$ cat config.mk
export PLATFORM = asap7
export DESIGN_NAME = paddle_control_flat
export DESIGN_NICKNAME = d
export VERILOG_FILES = /design/src/rtl/pong_pkg.sv /design/src/rtl/paddle_control_if.sv /design/src/rtl/button_debounce.sv /design/src/rtl/paddle_control.sv /design/src/flat_wrapper.sv
export SDC_FILE = /design/constraint.sdc
export NUM_CORES = 1
export LEC_CHECK = 0
export BUFFER_PORTS_ARGS = -buffer_cell BUFx2_ASAP7_75t_R
export CAP_MARGIN = 5
export CORE_UTILIZATION = 35
export CORNER = WC
export CTS_BUF_LIST = BUFx4_ASAP7_75t_R BUFx8_ASAP7_75t_R BUFx16f_ASAP7_75t_R
export CTS_CLUSTER_DIAMETER = 20
export DETAILED_ROUTE_END_ITERATION = 8
export HOLD_SLACK_MARGIN = 2.0
export MAX_ROUTING_LAYER = M5
export PLACE_DENSITY = 0.51
export SLEW_MARGIN = 20
export SYNTH_ARGS = -nofsm -noshare
export SYNTH_HDL_FRONTEND = slang
export SYNTH_HIERARCHICAL = 1
export SYNTH_MINIMUM_KEEP_SIZE = 0
export SYNTH_SLANG_ARGS = --single-unit
export TNS_END_PERCENT = 1
$ cat constraint.sdc
# times in ps, capacitances in fF
create_clock -name clk -period 580 [get_ports clk]
set_input_delay 58 -clock clk [delete_from_list [all_inputs] [get_ports clk]]
set_output_delay 58 -clock clk [all_outputs]
set_load 1 [all_outputs]
$ cat src/rtl/pong_pkg.sv
// Shared types and geometry helpers for the pong paddle datapath.
// Position limits derive from paddle length and matrix height.
package pong_pkg;

    localparam int SIZE_DEF  = 2;
    localparam int WIDTH_DEF = 8;

    typedef logic [2:0] pos_t;

    typedef enum logic [1:0] {
        IDLE   = 2'd0,
        DELAY  = 2'd1,
        REPEAT = 2'd2
    } state_t;

    typedef enum logic {
        UP   = 1'b0,
        DOWN = 1'b1
    } dir_t;

    function automatic pos_t pos_min();
        return pos_t'(1);
    endfunction

    function automatic pos_t pos_max(int size, int width);
        return pos_t'(width - 1 - size);
    endfunction

    function automatic pos_t pos_reset(int size, int width);
        return pos_t'((width - size) / 2);
    endfunction

    localparam pos_t POS_MIN   = pos_min();
    localparam pos_t POS_MAX   = pos_max(SIZE_DEF, WIDTH_DEF);
    localparam pos_t POS_RESET = pos_reset(SIZE_DEF, WIDTH_DEF);

endpackage

$ cat src/rtl/paddle_control_if.sv
// Button inputs and paddle position outputs of one player.
// The game side drives buttons; the paddle block drives position.
interface paddle_control_if;
    import pong_pkg::*;

    logic btn_up;
    logic btn_down;
    pos_t player_down;
    logic moved;

    modport master (
        output btn_up,
        output btn_down,
        input  player_down,
        input  moved
    );

    modport slave (
        input  btn_up,
        input  btn_down,
        output player_down,
        output moved
    );

endinterface

$ cat src/rtl/button_debounce.sv
// Two-flop synchroniser followed by a stable-level debouncer.
// db only follows s after DEBOUNCE_CYCLES consecutive differing samples.
module button_debounce #(
    parameter int DEBOUNCE_CYCLES = 50000
) (
    input  logic clk,
    input  logic reset,
    input  logic btn,
    output logic db
);

    localparam logic [15:0] CNT_LAST = 16'(DEBOUNCE_CYCLES - 1);

    logic        meta;
    logic        s;
    logic [15:0] cnt;

    // synchronise the raw level, then count how long it disagrees with db
    always_ff @(posedge clk) begin
        if (reset) begin
            meta <= 1'b0;
            s    <= 1'b0;
            db   <= 1'b0;
            cnt  <= '0;
        end else begin
            meta <= btn;
            s    <= meta;
            if (s == db) begin
                cnt <= '0;
            end else if (cnt == CNT_LAST) begin
                db  <= s;
                cnt <= '0;
            end else begin
                cnt <= cnt + 16'd1;
            end
        end
    end

endmodule

$ cat src/rtl/paddle_control.sv
// Debounced up/down buttons step the paddle with hold-to-repeat.
// Position saturates at the rows next to the matrix border.
module paddle_control
    import pong_pkg::*;
#(
    parameter int SIZE            = SIZE_DEF,
    parameter int WIDTH           = WIDTH_DEF,
    parameter int DEBOUNCE_CYCLES = 50000,
    parameter int HOLD_DELAY      = 12500000,
    parameter int REPEAT_PERIOD   = 5000000
) (
    input  logic             clk,
    input  logic             reset,
    paddle_control_if.slave  io
);

    localparam pos_t        PMIN      = pos_min();
    localparam pos_t        PMAX      = pos_max(SIZE, WIDTH);
    localparam pos_t        PRST      = pos_reset(SIZE, WIDTH);
    localparam logic [23:0] HOLD_LAST = 24'(HOLD_DELAY - 1);
    localparam logic [23:0] REP_LAST  = 24'(REPEAT_PERIOD - 1);

    logic        up_db;
    logic        dn_db;
    state_t      state;
    state_t      state_nxt;
    dir_t        dir;
    dir_t        step_dir;
    logic [23:0] timer;
    pos_t        pos;
    logic        moved_q;
    logic        step;
    logic        tmr_clr;
    logic        tmr_inc;
    logic        one_up;
    logic        one_dn;
    logic        held;
    logic        hit;
    logic        can_move;

    button_debounce #(
        .DEBOUNCE_CYCLES(DEBOUNCE_CYCLES)
    ) u_up (
        .clk   (clk),
        .reset (reset),
        .btn   (io.btn_up),
        .db    (up_db)
    );

    button_debounce #(
        .DEBOUNCE_CYCLES(DEBOUNCE_CYCLES)
    ) u_dn (
        .clk   (clk),
        .reset (reset),
        .btn   (io.btn_down),
        .db    (dn_db)
    );

    assign one_up = up_db & ~dn_db;
    assign one_dn = dn_db & ~up_db;
    assign held   = (dir == UP) ? one_up : one_dn;
    assign hit    = (state == DELAY) ? (timer == HOLD_LAST)
                                     : (timer == REP_LAST);

    // FSM state register
    always_ff @(posedge clk) begin
        if (reset) begin
            state <= IDLE;
        end else begin
            state <= state_nxt;
        end
    end

    // next state: leave the hold as soon as the latched button is not alone
    always_comb begin
        state_nxt = state;
        case (state)
            IDLE: begin
                if (one_up || one_dn) state_nxt = DELAY;
            end
            DELAY: begin
                if (!held)    state_nxt = IDLE;
                else if (hit) state_nxt = REPEAT;
            end
            REPEAT: begin
                if (!held) state_nxt = IDLE;
            end
            default: state_nxt = IDLE;
        endcase
    end

    // FSM outputs: step request, its direction and timer control
    always_comb begin
        step     = 1'b0;
        step_dir = dir;
        tmr_clr  = 1'b0;
        tmr_inc  = 1'b0;
        case (state)
            IDLE: begin
                if (one_up || one_dn) begin
                    step     = 1'b1;
                    step_dir = one_dn ? DOWN : UP;
                    tmr_clr  = 1'b1;
                end
            end
            DELAY, REPEAT: begin
                if (held) begin
                    if (hit) begin
                        step    = 1'b1;
                        tmr_clr = 1'b1;
                    end else begin
                        tmr_inc = 1'b1;
                    end
                end
            end
            default: ;
        endcase
    end

    // a step at a border row is swallowed without a moved pulse
    assign can_move = step && ((step_dir == UP) ? (pos > PMIN)
                                                : (pos < PMAX));

    // direction latch, hold timer and registered paddle position
    always_ff @(posedge clk) begin
        if (reset) begin
            dir     <= UP;
            timer   <= '0;
            pos     <= PRST;
            moved_q <= 1'b0;
        end else begin
            dir     <= step_dir;
            moved_q <= can_move;
            if (tmr_clr)      timer <= '0;
            else if (tmr_inc) timer <= timer + 24'd1;
            if (can_move) begin
                pos <= (step_dir == UP) ? pos - 3'd1 : pos + 3'd1;
            end
        end
    end

    assign io.player_down = pos;
    assign io.moved       = moved_q;

endmodule

$ cat src/flat_wrapper.sv
// flat-port wrapper written by rule: the top's interface ports become plain ports
module paddle_control_flat import pong_pkg::*;
#(
    parameter int SIZE            = SIZE_DEF,
    parameter int WIDTH           = WIDTH_DEF,
    parameter int DEBOUNCE_CYCLES = 50000,
    parameter int HOLD_DELAY      = 12500000,
    parameter int REPEAT_PERIOD   = 5000000
)
  (clk, reset, io_btn_up, io_btn_down, io_player_down, io_moved);
  paddle_control_if io_i ();
  input  logic clk;
  input  logic reset;
  input wire logic [$bits(io_i.btn_up)-1:0] io_btn_up;
  input wire logic [$bits(io_i.btn_down)-1:0] io_btn_down;
  output wire logic [$bits(io_i.player_down)-1:0] io_player_down;
  output wire logic [$bits(io_i.moved)-1:0] io_moved;
  assign io_i.btn_up = io_btn_up;
  assign io_i.btn_down = io_btn_down;
  assign io_player_down = io_i.player_down;
  assign io_moved = io_i.moved;
  paddle_control #(.SIZE(SIZE), .WIDTH(WIDTH), .DEBOUNCE_CYCLES(DEBOUNCE_CYCLES), .HOLD_DELAY(HOLD_DELAY), .REPEAT_PERIOD(REPEAT_PERIOD)) u_core (.clk(clk), .reset(reset), .io(io_i));
endmodule
==> qor.yml, run 1 <==
tns_ps: 0
ys_seq_elements: 69
cts_tree: "done"
path_max_fanout: 5
r2r-start: "u_core/timer[1]$_SDFFE_PP0P_"
critical_path_class: "flop to flop"
critPathMaxStageDelay_ps: 101
drive_gt1_share_pct: 31.7
r2r_slack_ps: 24
critPathArrivalTime_ps: 628
ys_seq_area_share_pct: 37.8
grt_usage_pct: 6.87
status: "complete, no violations"
grt_pass1_wl_um: 1450
area_delta_synth_final_pct: 6.66
antenna_cells: 0
die_area_um2: 205
fin_util_pct: 38.1
cp_slowest_cell: "DFFHQNx1"
endpoint_kind: "flop"
max_cap_violations: 0
postSynthAreaPerCell_um2: 0.130
final.min_clock_period_ps: 556
whs_path_depth: 2
hp-class: "primary input to flop"
dp_hpwl_um: 593
core_um2: 149
drc: 0
cts.sinks: 69
clkTransAtPathRegs_ps: 34
rr_worst_depth: 8
clkLatencyLatePin_ps: 92
first_pass_iters: 3
path_cells: "OR5x2 > OR3x1 > OR4x1 > OR2x2 > AOI211x1 > BUFx2 > AO21x1 > OA211x2"
cp_top_family: "simple AND/OR/NAND/NOR gates"
grt_pass1_vias: 3317
min_to: "u_core/state[0]$_SDFFE_PP0P_"
p_leak_nw: 707
critPathLaunchType: "flop"
yosys_warnings: 35
synth_cell_types: 36
num_rows: 45
synth_nets: 413
powerDensity_nw_per_um2: 3330
clockBufferDepth: 2
root_buffer: "BUFx4"
hold_viol: 0
critical_path_buf_inv_count: 1
ioPinCount: 8
max_freq_mhz: 1800
numCtsBuffers: 9
gp_congestion: 0.538
maxSlewHeadroom_pct: 59.0
cp_num_cells: 8
die_width_um: 14.3
synth_area_um2: 53.2
portBuffers: 7
rsz0062_at_grt: "false"
ant_nets: 0
slew_violations: 0
final_common_cell: "DFFHQNx1"
start_util_pct: 35.7
finalSetupViolCount: 0
syn_inst: 409
h-tree-depth: 3
grt_max_degree: 24
clock_skew_ps: 6.30
via_count: 3444
die_h_um: 14.3
worst_pin_slew_ps: 131
rr_endpoint: "u_core/timer[20]$_SDFFE_PP0P_"
nFillCells: 701
drt-initial-drc-count: 75
viasPerCell: 6.75
min_from: "reset"
worstPathRequired_ps: 652
layout_common_cells: "69 x DFFHQNx1, 49 x INVx1, 27 x OR3x1"
cts_setup_buffers: 0
vdd.ir_drop.worst_mv: 0.742
post-route-period-util_pct: 95.9
wl_um: 848
gr-total-overflow: 0
wire_per_inst_um: 1.66
nets: 420
[logic make-up (layout without fill, tap and decap cells)]
logic type / Yosys count / count (layout) / share of synthesized area, %
xor gates and xnor gates: 16 / 16 / 4.82
and+or+nand+nor: 175 / 175 / 32.1
AOI/OAI and AO/OA: 77 / 77 / 17.4
DFF: 69 / 69 / 37.8
buffers and inverters: 72 / 83 / 7.92
[Yosys cell counts, drive strengths merged]
library cell | number | share of area, %
OR2 | 10 | 1.8
AO211 | 1 | 0.44
OR3 | 27 | 4.4
AND2 | 11 | 1.8
OA31 | 1 | 0.41
OAI21 | 21 | 4.6
NAND3 | 1 | 0.30
NOR2 | 16 | 2.6
XNOR2 | 8 | 2.4
INV | 49 | 4.0
BUF | 23 | 3.9
OA22 | 1 | 0.27
AO21 | 17 | 2.8
DFFHQN | 69 | 38
OR5 | 7 | 1.6
AO32 | 1 | 0.22
NAND2 | 23 | 3.8
AND3 | 33 | 5.6
AOI21 | 7 | 1.5
OR4 | 13 | 2.6
OA21 | 7 | 1.3
OA211 | 13 | 2.8
AND4 | 25 | 5.3
AOI211 | 4 | 1.3
AO31 | 3 | 1.3
NOR3 | 2 | 0.60
XOR2 | 8 | 2.4
AO221 | 1 | 0.27
AND5 | 7 | 1.5
[how the worst max path moves through the flow]
stage | end | start
floorplan | u_core/timer[23]$_SDFFE_PP0P_ | u_core/timer[0]$_SDFFE_PP0P_
global placement | u_core/timer[19]$_SDFFE_PP0P_ | u_core/timer[3]$_SDFFE_PP0P_
detailed placement | u_core/timer[20]$_SDFFE_PP0P_ | u_core/timer[1]$_SDFFE_PP0P_
CTS | u_core/timer[20]$_SDFFE_PP0P_ | u_core/timer[1]$_SDFFE_PP0P_
global route | u_core/timer[20]$_SDFFE_PP0P_ | u_core/timer[1]$_SDFFE_PP0P_
finish | u_core/timer[20]$_SDFFE_PP0P_ | u_core/timer[1]$_SDFFE_PP0P_
[final cells by class]
class | instances | area, um2 | area share (%)
clock buffer | 11 | 1.34 | 2.36
clock inverter | 4 | 0.248 | 0.437
inverter | 49 | 2.14 | 3.78
multi-input combinational | 268 | 28.9 | 50.9
sequential | 69 | 20.1 | 35.4
tap | 90 | 2.62 | 4.62
timing repair buffer | 19 | 1.40 | 2.47
[per-stage QoR]
step | instance area [um2] | total power [mW] | hold WS [ps] | setup WS (ps) | instances
floorplan | 53.2 | 0.119 | 49.3 | -1.69 | 409
global placement | 55.0 | 0.119 | 72.4 | 32.0 | 493
detailed placement | 55.0 | 0.119 | 72.3 | 27.9 | 493
CTS | 56.8 | 0.191 | 7.08 | 23.3 | 510
global route | 56.8 | 0.195 | 4.83 | 1.15 | 510
finish | 56.8 | 0.189 | 9.55 | 23.6 | 510
[worst reg2reg max path: cells and delay by family, from the launching register on]
kind | cells | stage delay [ps]
AND/OR/NAND/NOR | 4 | 262
AO/OA/AOI/OAI | 3 | 120
flip-flops | 1 | 101
buffers and inverters | 1 | 54
[sequential cells by signal, indices dropped and copies added, names as in the netlist]
register               cells
u_core/dir                 1
u_core/io.moved            1
u_core/io.player_down      3
u_core/state               2
u_core/timer              24
u_core/u_dn/cnt           16
u_core/u_dn/db             1
u_core/u_dn/meta           1
u_core/u_dn/s              1
u_core/u_up/cnt           16
u_core/u_up/db             1
u_core/u_up/meta           1
u_core/u_up/s              1
[per-layer routing]
layer | global-route usage, % | share of wire (%) | wire (um)
M2 | 12.2 | 46 | 389
M3 | 10.0 | 48 | 408
M4 | 2.19 | 4.1 | 35
M5 | 1.39 | 1.5 | 13
M6 | - | 0 | 0
M7 | - | 0 | 0
[where the power goes]
| group | leakage (nW) | switching, mW | internal [mW] |
|---|---|---|---|
| Clock | 26.8 | 0.0392 | 0.0349 |
| Combinational | 505 | 0.00200 | 0.00142 |
| Sequential | 176 | 0.000332 | 0.111 |
[repair_timing]
| item | 4_1_cts | 5_1_grt |
|---|---|---|
| hold endpoints to repair | 2 | 0 |
| gates resized for setup | 0 | 0 |
| hold buffers | 2 | 0 |
No activity file was read; power rests on OpenSTA's default activity.
==> run 2, diff against run 1 <==
--- a/config.mk
+++ b/config.mk
@@ -5,7 +5,7 @@
 export SDC_FILE = /design/constraint.sdc
 export NUM_CORES = 1
 export LEC_CHECK = 0
-export BUFFER_PORTS_ARGS = -buffer_cell BUFx2_ASAP7_75t_R
+export BUFFER_PORTS_ARGS = -buffer_cell BUFx3_ASAP7_75t_R
 export CAP_MARGIN = 5
 export CORE_UTILIZATION = 35
 export CORNER = WC
==> constraint.sdc (replaced) <==
# times in ps, capacitances in fF
create_clock -name clk -period 470 [get_ports clk]
set_input_delay 47 -clock clk [delete_from_list [all_inputs] [get_ports clk]]
set_output_delay 47 -clock clk [all_outputs]
set_load 1 [all_outputs]
==> run 2 against run 1 <==
Against the previous run:
- the flow now finishes with violations (setup timing)
- global-route usage up 0.24 points
- critical path depth unchanged
- sequential power up 23%
- sequential share of layout area down 2.8 points
- first-iteration DRC count down 2.7%
- worst hold slack worse by 1.8 ps
- clock skew up 0.18 ps
- clock power up 40%
- sequential cell count unchanged
- core utilization up 3.2 points
- critical path type unchanged
- critical endpoint is now u_core/timer[22]$_SDFFE_PP0P_
- largest power group unchanged
==> qor.yml, run 2 (same netlist as run 1, synthesis figures left out) <==
grt_pass1_wl_um: 1500
path_max_fanout: 4
antenna_cells: 0
final_common_cell: "DFFHQNx1"
wire_per_inst_um: 1.58
rsz0062_at_grt: "true"
post-route-period-util_pct: 107
clkLatencyLatePin_ps: 92
fin_util_pct: 41.3
largest_reg_flops: 24
worst_pin_slew_ps: 120
nFillCells: 725
cts_tree: "done"
vdd.ir_drop.worst_mv: 1.52
tns_ps: -367
slew_violations: 0
hold_viol: 0
grt_usage_pct: 7.11
path_cells: "OR5x2 > OR3x1 > OR4x1 > OR2x2 > AOI211x1 > BUFx3 > AO31x2 > AND3x1"
grt_pass1_vias: 3426
dp_cells: 533
critical_path_buf_inv_count: 1
drive_gt1_share_pct: 39.5
ioPinCount: 8
endpoint_kind: "flop"
h-tree-depth: 3
max_freq_mhz: 1980
core_um2: 149
finalSetupViolCount: 20
start_util_pct: 35.7
via_count: 3658
highest_layer: "M5"
p_leak_nw: 831
status: "complete, but fails checks"
dp_hpwl_um: 633
final.min_clock_period_ps: 504
max_cap_violations: 0
die_h_um: 14.3
failed_checks: "setup timing"
worst_slack_ps: -34.5
routedLengthm2_um: 401
ant_nets: 0
drt-initial-drc-count: 73
clock_skew_ps: 6.48
critPathLaunchType: "flop"
worstPathRequired_ps: 542
post_layout_nonfiller_instances: 561
gr-total-overflow: 0
critPathArrivalTime_ps: 576
grt_max_degree: 17
cp_top_family: "simple AND/OR/NAND/NOR gates"
wl_um: 884
nets: 470
drc: 0
root_buffer: "BUFx4"
maxSlewHeadroom_pct: 62.4
seqCellArea_um2: 20.1
portBuffers: 7
layout_common_cells: "69 x DFFHQNx1, 48 x INVx1, 47 x BUFx2"
first_pass_iters: 4
critPathMaxStageDelay_ps: 96
largestRegisters: "u_core/timer (24), u_core/u_dn/cnt (16), u_core/u_up/cnt (16)"
viasPerCell: 6.52
area_delta_synth_final_pct: 15.7
critical_path_class: "flop to flop"
m4_length_um: 41
clockBufferDepth: 2
num_rows: 45
powerDensity_nw_per_um2: 4030
wl_m3_um: 428
max_flop_register: "u_core/timer"
die_width_um: 14.3
cp_slowest_cell: "OR5x2"
gp_congestion: 0.555
hp-class: "primary input to flop"
clkTransAtPathRegs_ps: 32
cts.sinks: 69
die_area_um2: 205
numCtsBuffers: 9
multiInputGateArea_um2: 28.9
-- run 2: cell types whose count changed in the layout (fill, tap and decap cells not counted), sizes merged --
cell	before	now
INV	53	51
BUF	30	83
-- run 2: layout make-up --
| type | instances | share of cell area [%] |
|---|---|---|
| tap | 90 | 4.26 |
| clock buffer | 14 | 2.91 |
| timing repair buffer | 69 | 9.45 |
| inverter | 49 | 3.53 |
| clock inverter | 2 | 0.237 |
| multi-input combinational | 268 | 46.9 |
| sequential | 69 | 32.7 |
-- run 2: worst min-delay path: stages --
cell and delay [ps]:
BUFx2 19, BUFx3 37, AOI21x1 17
-- run 2: timing repair --
action	in CTS	in global routing
resized for setup	4	5
endpoints found under the setup margin	28	29
pin swaps	7	16
hold buffers	5	0
setup buffers	3	4
endpoints found under the hold margin	8	0
-- run 2: power breakdown --
group	switching, mW	internal, mW	total (mW)
clock	0.0479	0.0564	0.104
sequential	0.000237	0.137	0.137
combinational	0.00290	0.00292	0.00645
total	0.0510	0.196	0.248
-- run 2: final timing paths --
check                               startpoint                            end  depth (start not counted)  slack, ps
hold / removal                           reset   u_core/state[0]$_SDFFE_PP0P_                          3          8
hold reg to reg    u_core/u_up/meta$_SDFF_PP0_       u_core/u_up/s$_SDFF_PP0_                          1         73
setup / recovery  u_core/timer[1]$_SDFFE_PP0P_  u_core/timer[22]$_SDFFE_PP0P_                          8        -34
setup reg to reg  u_core/timer[1]$_SDFFE_PP0P_  u_core/timer[22]$_SDFFE_PP0P_                          8        -34
-- run 2: per-stage QoR --
stage	setup slack, ps	cell area (um2)	hold slack [ps]	power (mW)
3_3_place_gp	-45.7	58.6	72.0	0.148
3_5_place_dp	-48.6	58.6	73.2	0.148
4_1_cts	-29.9	61.1	5.09	0.250
5_1_grt	-52.0	61.6	5.21	0.255
6_report	-34.5	61.6	7.78	0.248
2_1_floorplan	-112	53.2	38.3	0.146
-- run 2: routing by layer --
layer / up-vias / global-route usage, %
M1: 1557 / -
M6: 0 / -
M5: 0 / 1.27
M3: 94 / 10.7
M7: - / -
M4: 14 / 2.28
M2: 1993 / 12.4
==> run 3, diff against run 2 <==
--- a/config.mk
+++ b/config.mk
@@ -7,14 +7,15 @@
 export LEC_CHECK = 0
 export BUFFER_PORTS_ARGS = -buffer_cell BUFx3_ASAP7_75t_R
 export CAP_MARGIN = 5
-export CORE_UTILIZATION = 35
+export CORE_UTILIZATION = 56
 export CORNER = WC
 export CTS_BUF_LIST = BUFx4_ASAP7_75t_R BUFx8_ASAP7_75t_R BUFx16f_ASAP7_75t_R
 export CTS_CLUSTER_DIAMETER = 20
 export DETAILED_ROUTE_END_ITERATION = 8
 export HOLD_SLACK_MARGIN = 2.0
 export MAX_ROUTING_LAYER = M5
-export PLACE_DENSITY = 0.51
+export PLACE_DENSITY = 0.75
+export RECOVER_POWER = 50
 export SLEW_MARGIN = 20
 export SYNTH_ARGS = -nofsm -noshare
 export SYNTH_HDL_FRONTEND = slang
==> run 3 against run 2 <==
Against the previous run:
- the flow still finishes with violations (setup timing)
- sequential power about the same
- worst setup slack better by 3.3 ps
- non-clock buffer count down 12
- clock power down 7%
- worst hold slack worse by 0.24 ps
- critical endpoint unchanged
- die area down 33%
- combinational power down 17%
- highest routed layer unchanged
- sequential share of layout area up 1.1 points
- critical path depth unchanged
- global-route usage up 3.4 points
- first-iteration DRC count down 5.5%
==> qor.yml, run 3 (same netlist as run 1, synthesis figures left out) <==
dp_hpwl_um: 610
largest_reg_flops: 24
grt_pass1_wl_um: 1490
portBuffers: 7
powerDensity_nw_per_um2: 4020
clockBufferDepth: 2
path_max_fanout: 5
max_freq_mhz: 2000
die_h_um: 11.7
worst_slack_ps: -31.2
grt_use_m4_pct: 1.49
hold_viol: 0
ioPinCount: 8
grt_pass1_vias: 3540
first_pass_iters: 4
final.min_clock_period_ps: 501
crit_path_start: "u_core/timer[3]$_SDFFE_PP0P_"
layout_common_cells: "69 x DFFHQNx1, 49 x INVx1, 47 x BUFx2"
die_area_um2: 138
postPlaceCellArea_um2: 57.1
critical_path_buf_inv_count: 1
critical_path_class: "flop to flop"
numCtsBuffers: 9
wl_um: 854
clock_skew_ps: 6.78
num_rows: 35
status: "complete, but fails checks"
drc: 0
slew_violations: 0
nets: 458
via_count: 3658
max_cap_violations: 0
min_from: "io_btn_up"
power_mw: 0.239
drt-initial-drc-count: 69
routedLengthm2_um: 352
top_usage_layer: "M2"
ant_nets: 0
cts_tree: "done"
fin_area_um2: 59.5
largestRegisters: "u_core/timer (24), u_core/u_dn/cnt (16), u_core/u_up/cnt (16)"
gp_congestion: 0.579
critPathLaunchType: "flop"
core_um2: 91.9
root_buffer: "BUFx4"
cp_top_family: "simple AND/OR/NAND/NOR gates"
failed_checks: "setup timing"
fin_util_pct: 64.8
path_cells: "OR5x2 > OR3x1 > OR4x1 > OR2x2 > AOI211x1 > BUFx3 > AO31x2 > AND3x1"
cts.sinks: 69
critPathArrivalTime_ps: 571
grt_util_m2_pct: 18.1
grt_usage_pct: 10.5
m4_length_um: 49
worstPathRequired_ps: 540
cp_slowest_cell: "OR5x2"
endpoint_kind: "flop"
start_util_pct: 57.9
post-route-period-util_pct: 107
critPathMaxStageDelay_ps: 99
wire_per_inst_um: 1.61
gr-total-overflow: 0
m3_usage_pct: 16.9
finalSetupViolCount: 10
worst_pin_slew_ps: 173
r2r-start: "u_core/timer[3]$_SDFFE_PP0P_"
final_common_cell: "DFFHQNx1"
die_width_um: 11.7
clkLatencyLatePin_ps: 91
antenna_cells: 0
p_leak_nw: 792
drive_gt1_share_pct: 37.3
h-tree-depth: 3
area_delta_synth_final_pct: 11.8
hp-class: "primary input to flop"
max_flop_register: "u_core/timer"
grt_max_degree: 25
holdWs_ps: 7.54
dp_slack_ps: -46.8
rsz0062_at_grt: "true"
wl_m3_um: 437
clkTransAtPathRegs_ps: 34
vdd.ir_drop.worst_mv: 1.29
maxSlewHeadroom_pct: 46.0
viasPerCell: 6.91
-- run 3: cell count changes in the layout (fill, tap and decap cells not counted) --
cell	delta
OR5x1	+2
INVx3	-1
BUFx4	-2
BUFx8	-1
INVx1	+1
INVx2	+2
OR5x2	-2
BUFx6f	-4
BUFx3	-8
INVx5	+1
-- run 3: area by class of cell --
type / instances / area (um2)
Clock inverter: 5 / 0.365
Tap cell: 70 / 2.04
Sequential cell: 69 / 20.1
Fill cell: 487 / 32.4
Clock buffer: 11 / 1.41
Timing Repair Buffer: 57 / 4.53
Inverter: 49 / 2.14
Multi-Input combinational cell: 268 / 28.9
-- run 3: tightest hold or removal path: cells and delay by family --
kind / cells / cell delay, ps
and+or+nand+nor: 1 / 27
buffers and inverters: 2 / 47
-- run 3: path summary, 6_finish.rpt --
| path | depth (start not counted) | slack [ps] | endpoint |
|---|---|---|---|
| hold / removal | 3 | 8 | u_core/u_up/meta$_SDFF_PP0_ |
| setup reg to reg | 8 | -31 | u_core/timer[22]$_SDFFE_PP0P_ |
| setup / recovery | 8 | -31 | u_core/timer[22]$_SDFFE_PP0P_ |
| hold reg to reg | 1 | 67 | u_core/u_dn/s$_SDFF_PP0_ |
-- run 3: through the flow --
stage                     setup TNS, ps  cells
after global routing               -423    529
after floorplan                   -1751    409
after CTS                          -189    527
final                              -196    529
after detailed placement           -363    504
after global placement             -290    504
-- run 3: layer usage --
metal,vias up,part of all wire (%)
M4,16,5.7
M1,1533,-
M6,0,0
M7,-,0
M2,1978,41
M3,131,51
M5,0,1.6
-- run 3: power breakdown --
group          internal (mW)  leakage [nW]  switching, mW  total, mW
Sequential             0.137           176       0.000252      0.137
Clock                 0.0471          30.5         0.0500     0.0971
Combinational        0.00206           586        0.00272    0.00537
Total                  0.186           792         0.0529      0.239
-- run 3: repair_timing --
item,4_1_cts,5_1_grt
setup buffers,4,2
hold buffers,3,0
resized for setup,3,0
pin swaps,9,4
setup endpoints to repair,22,23
endpoints found under the hold margin,8,0
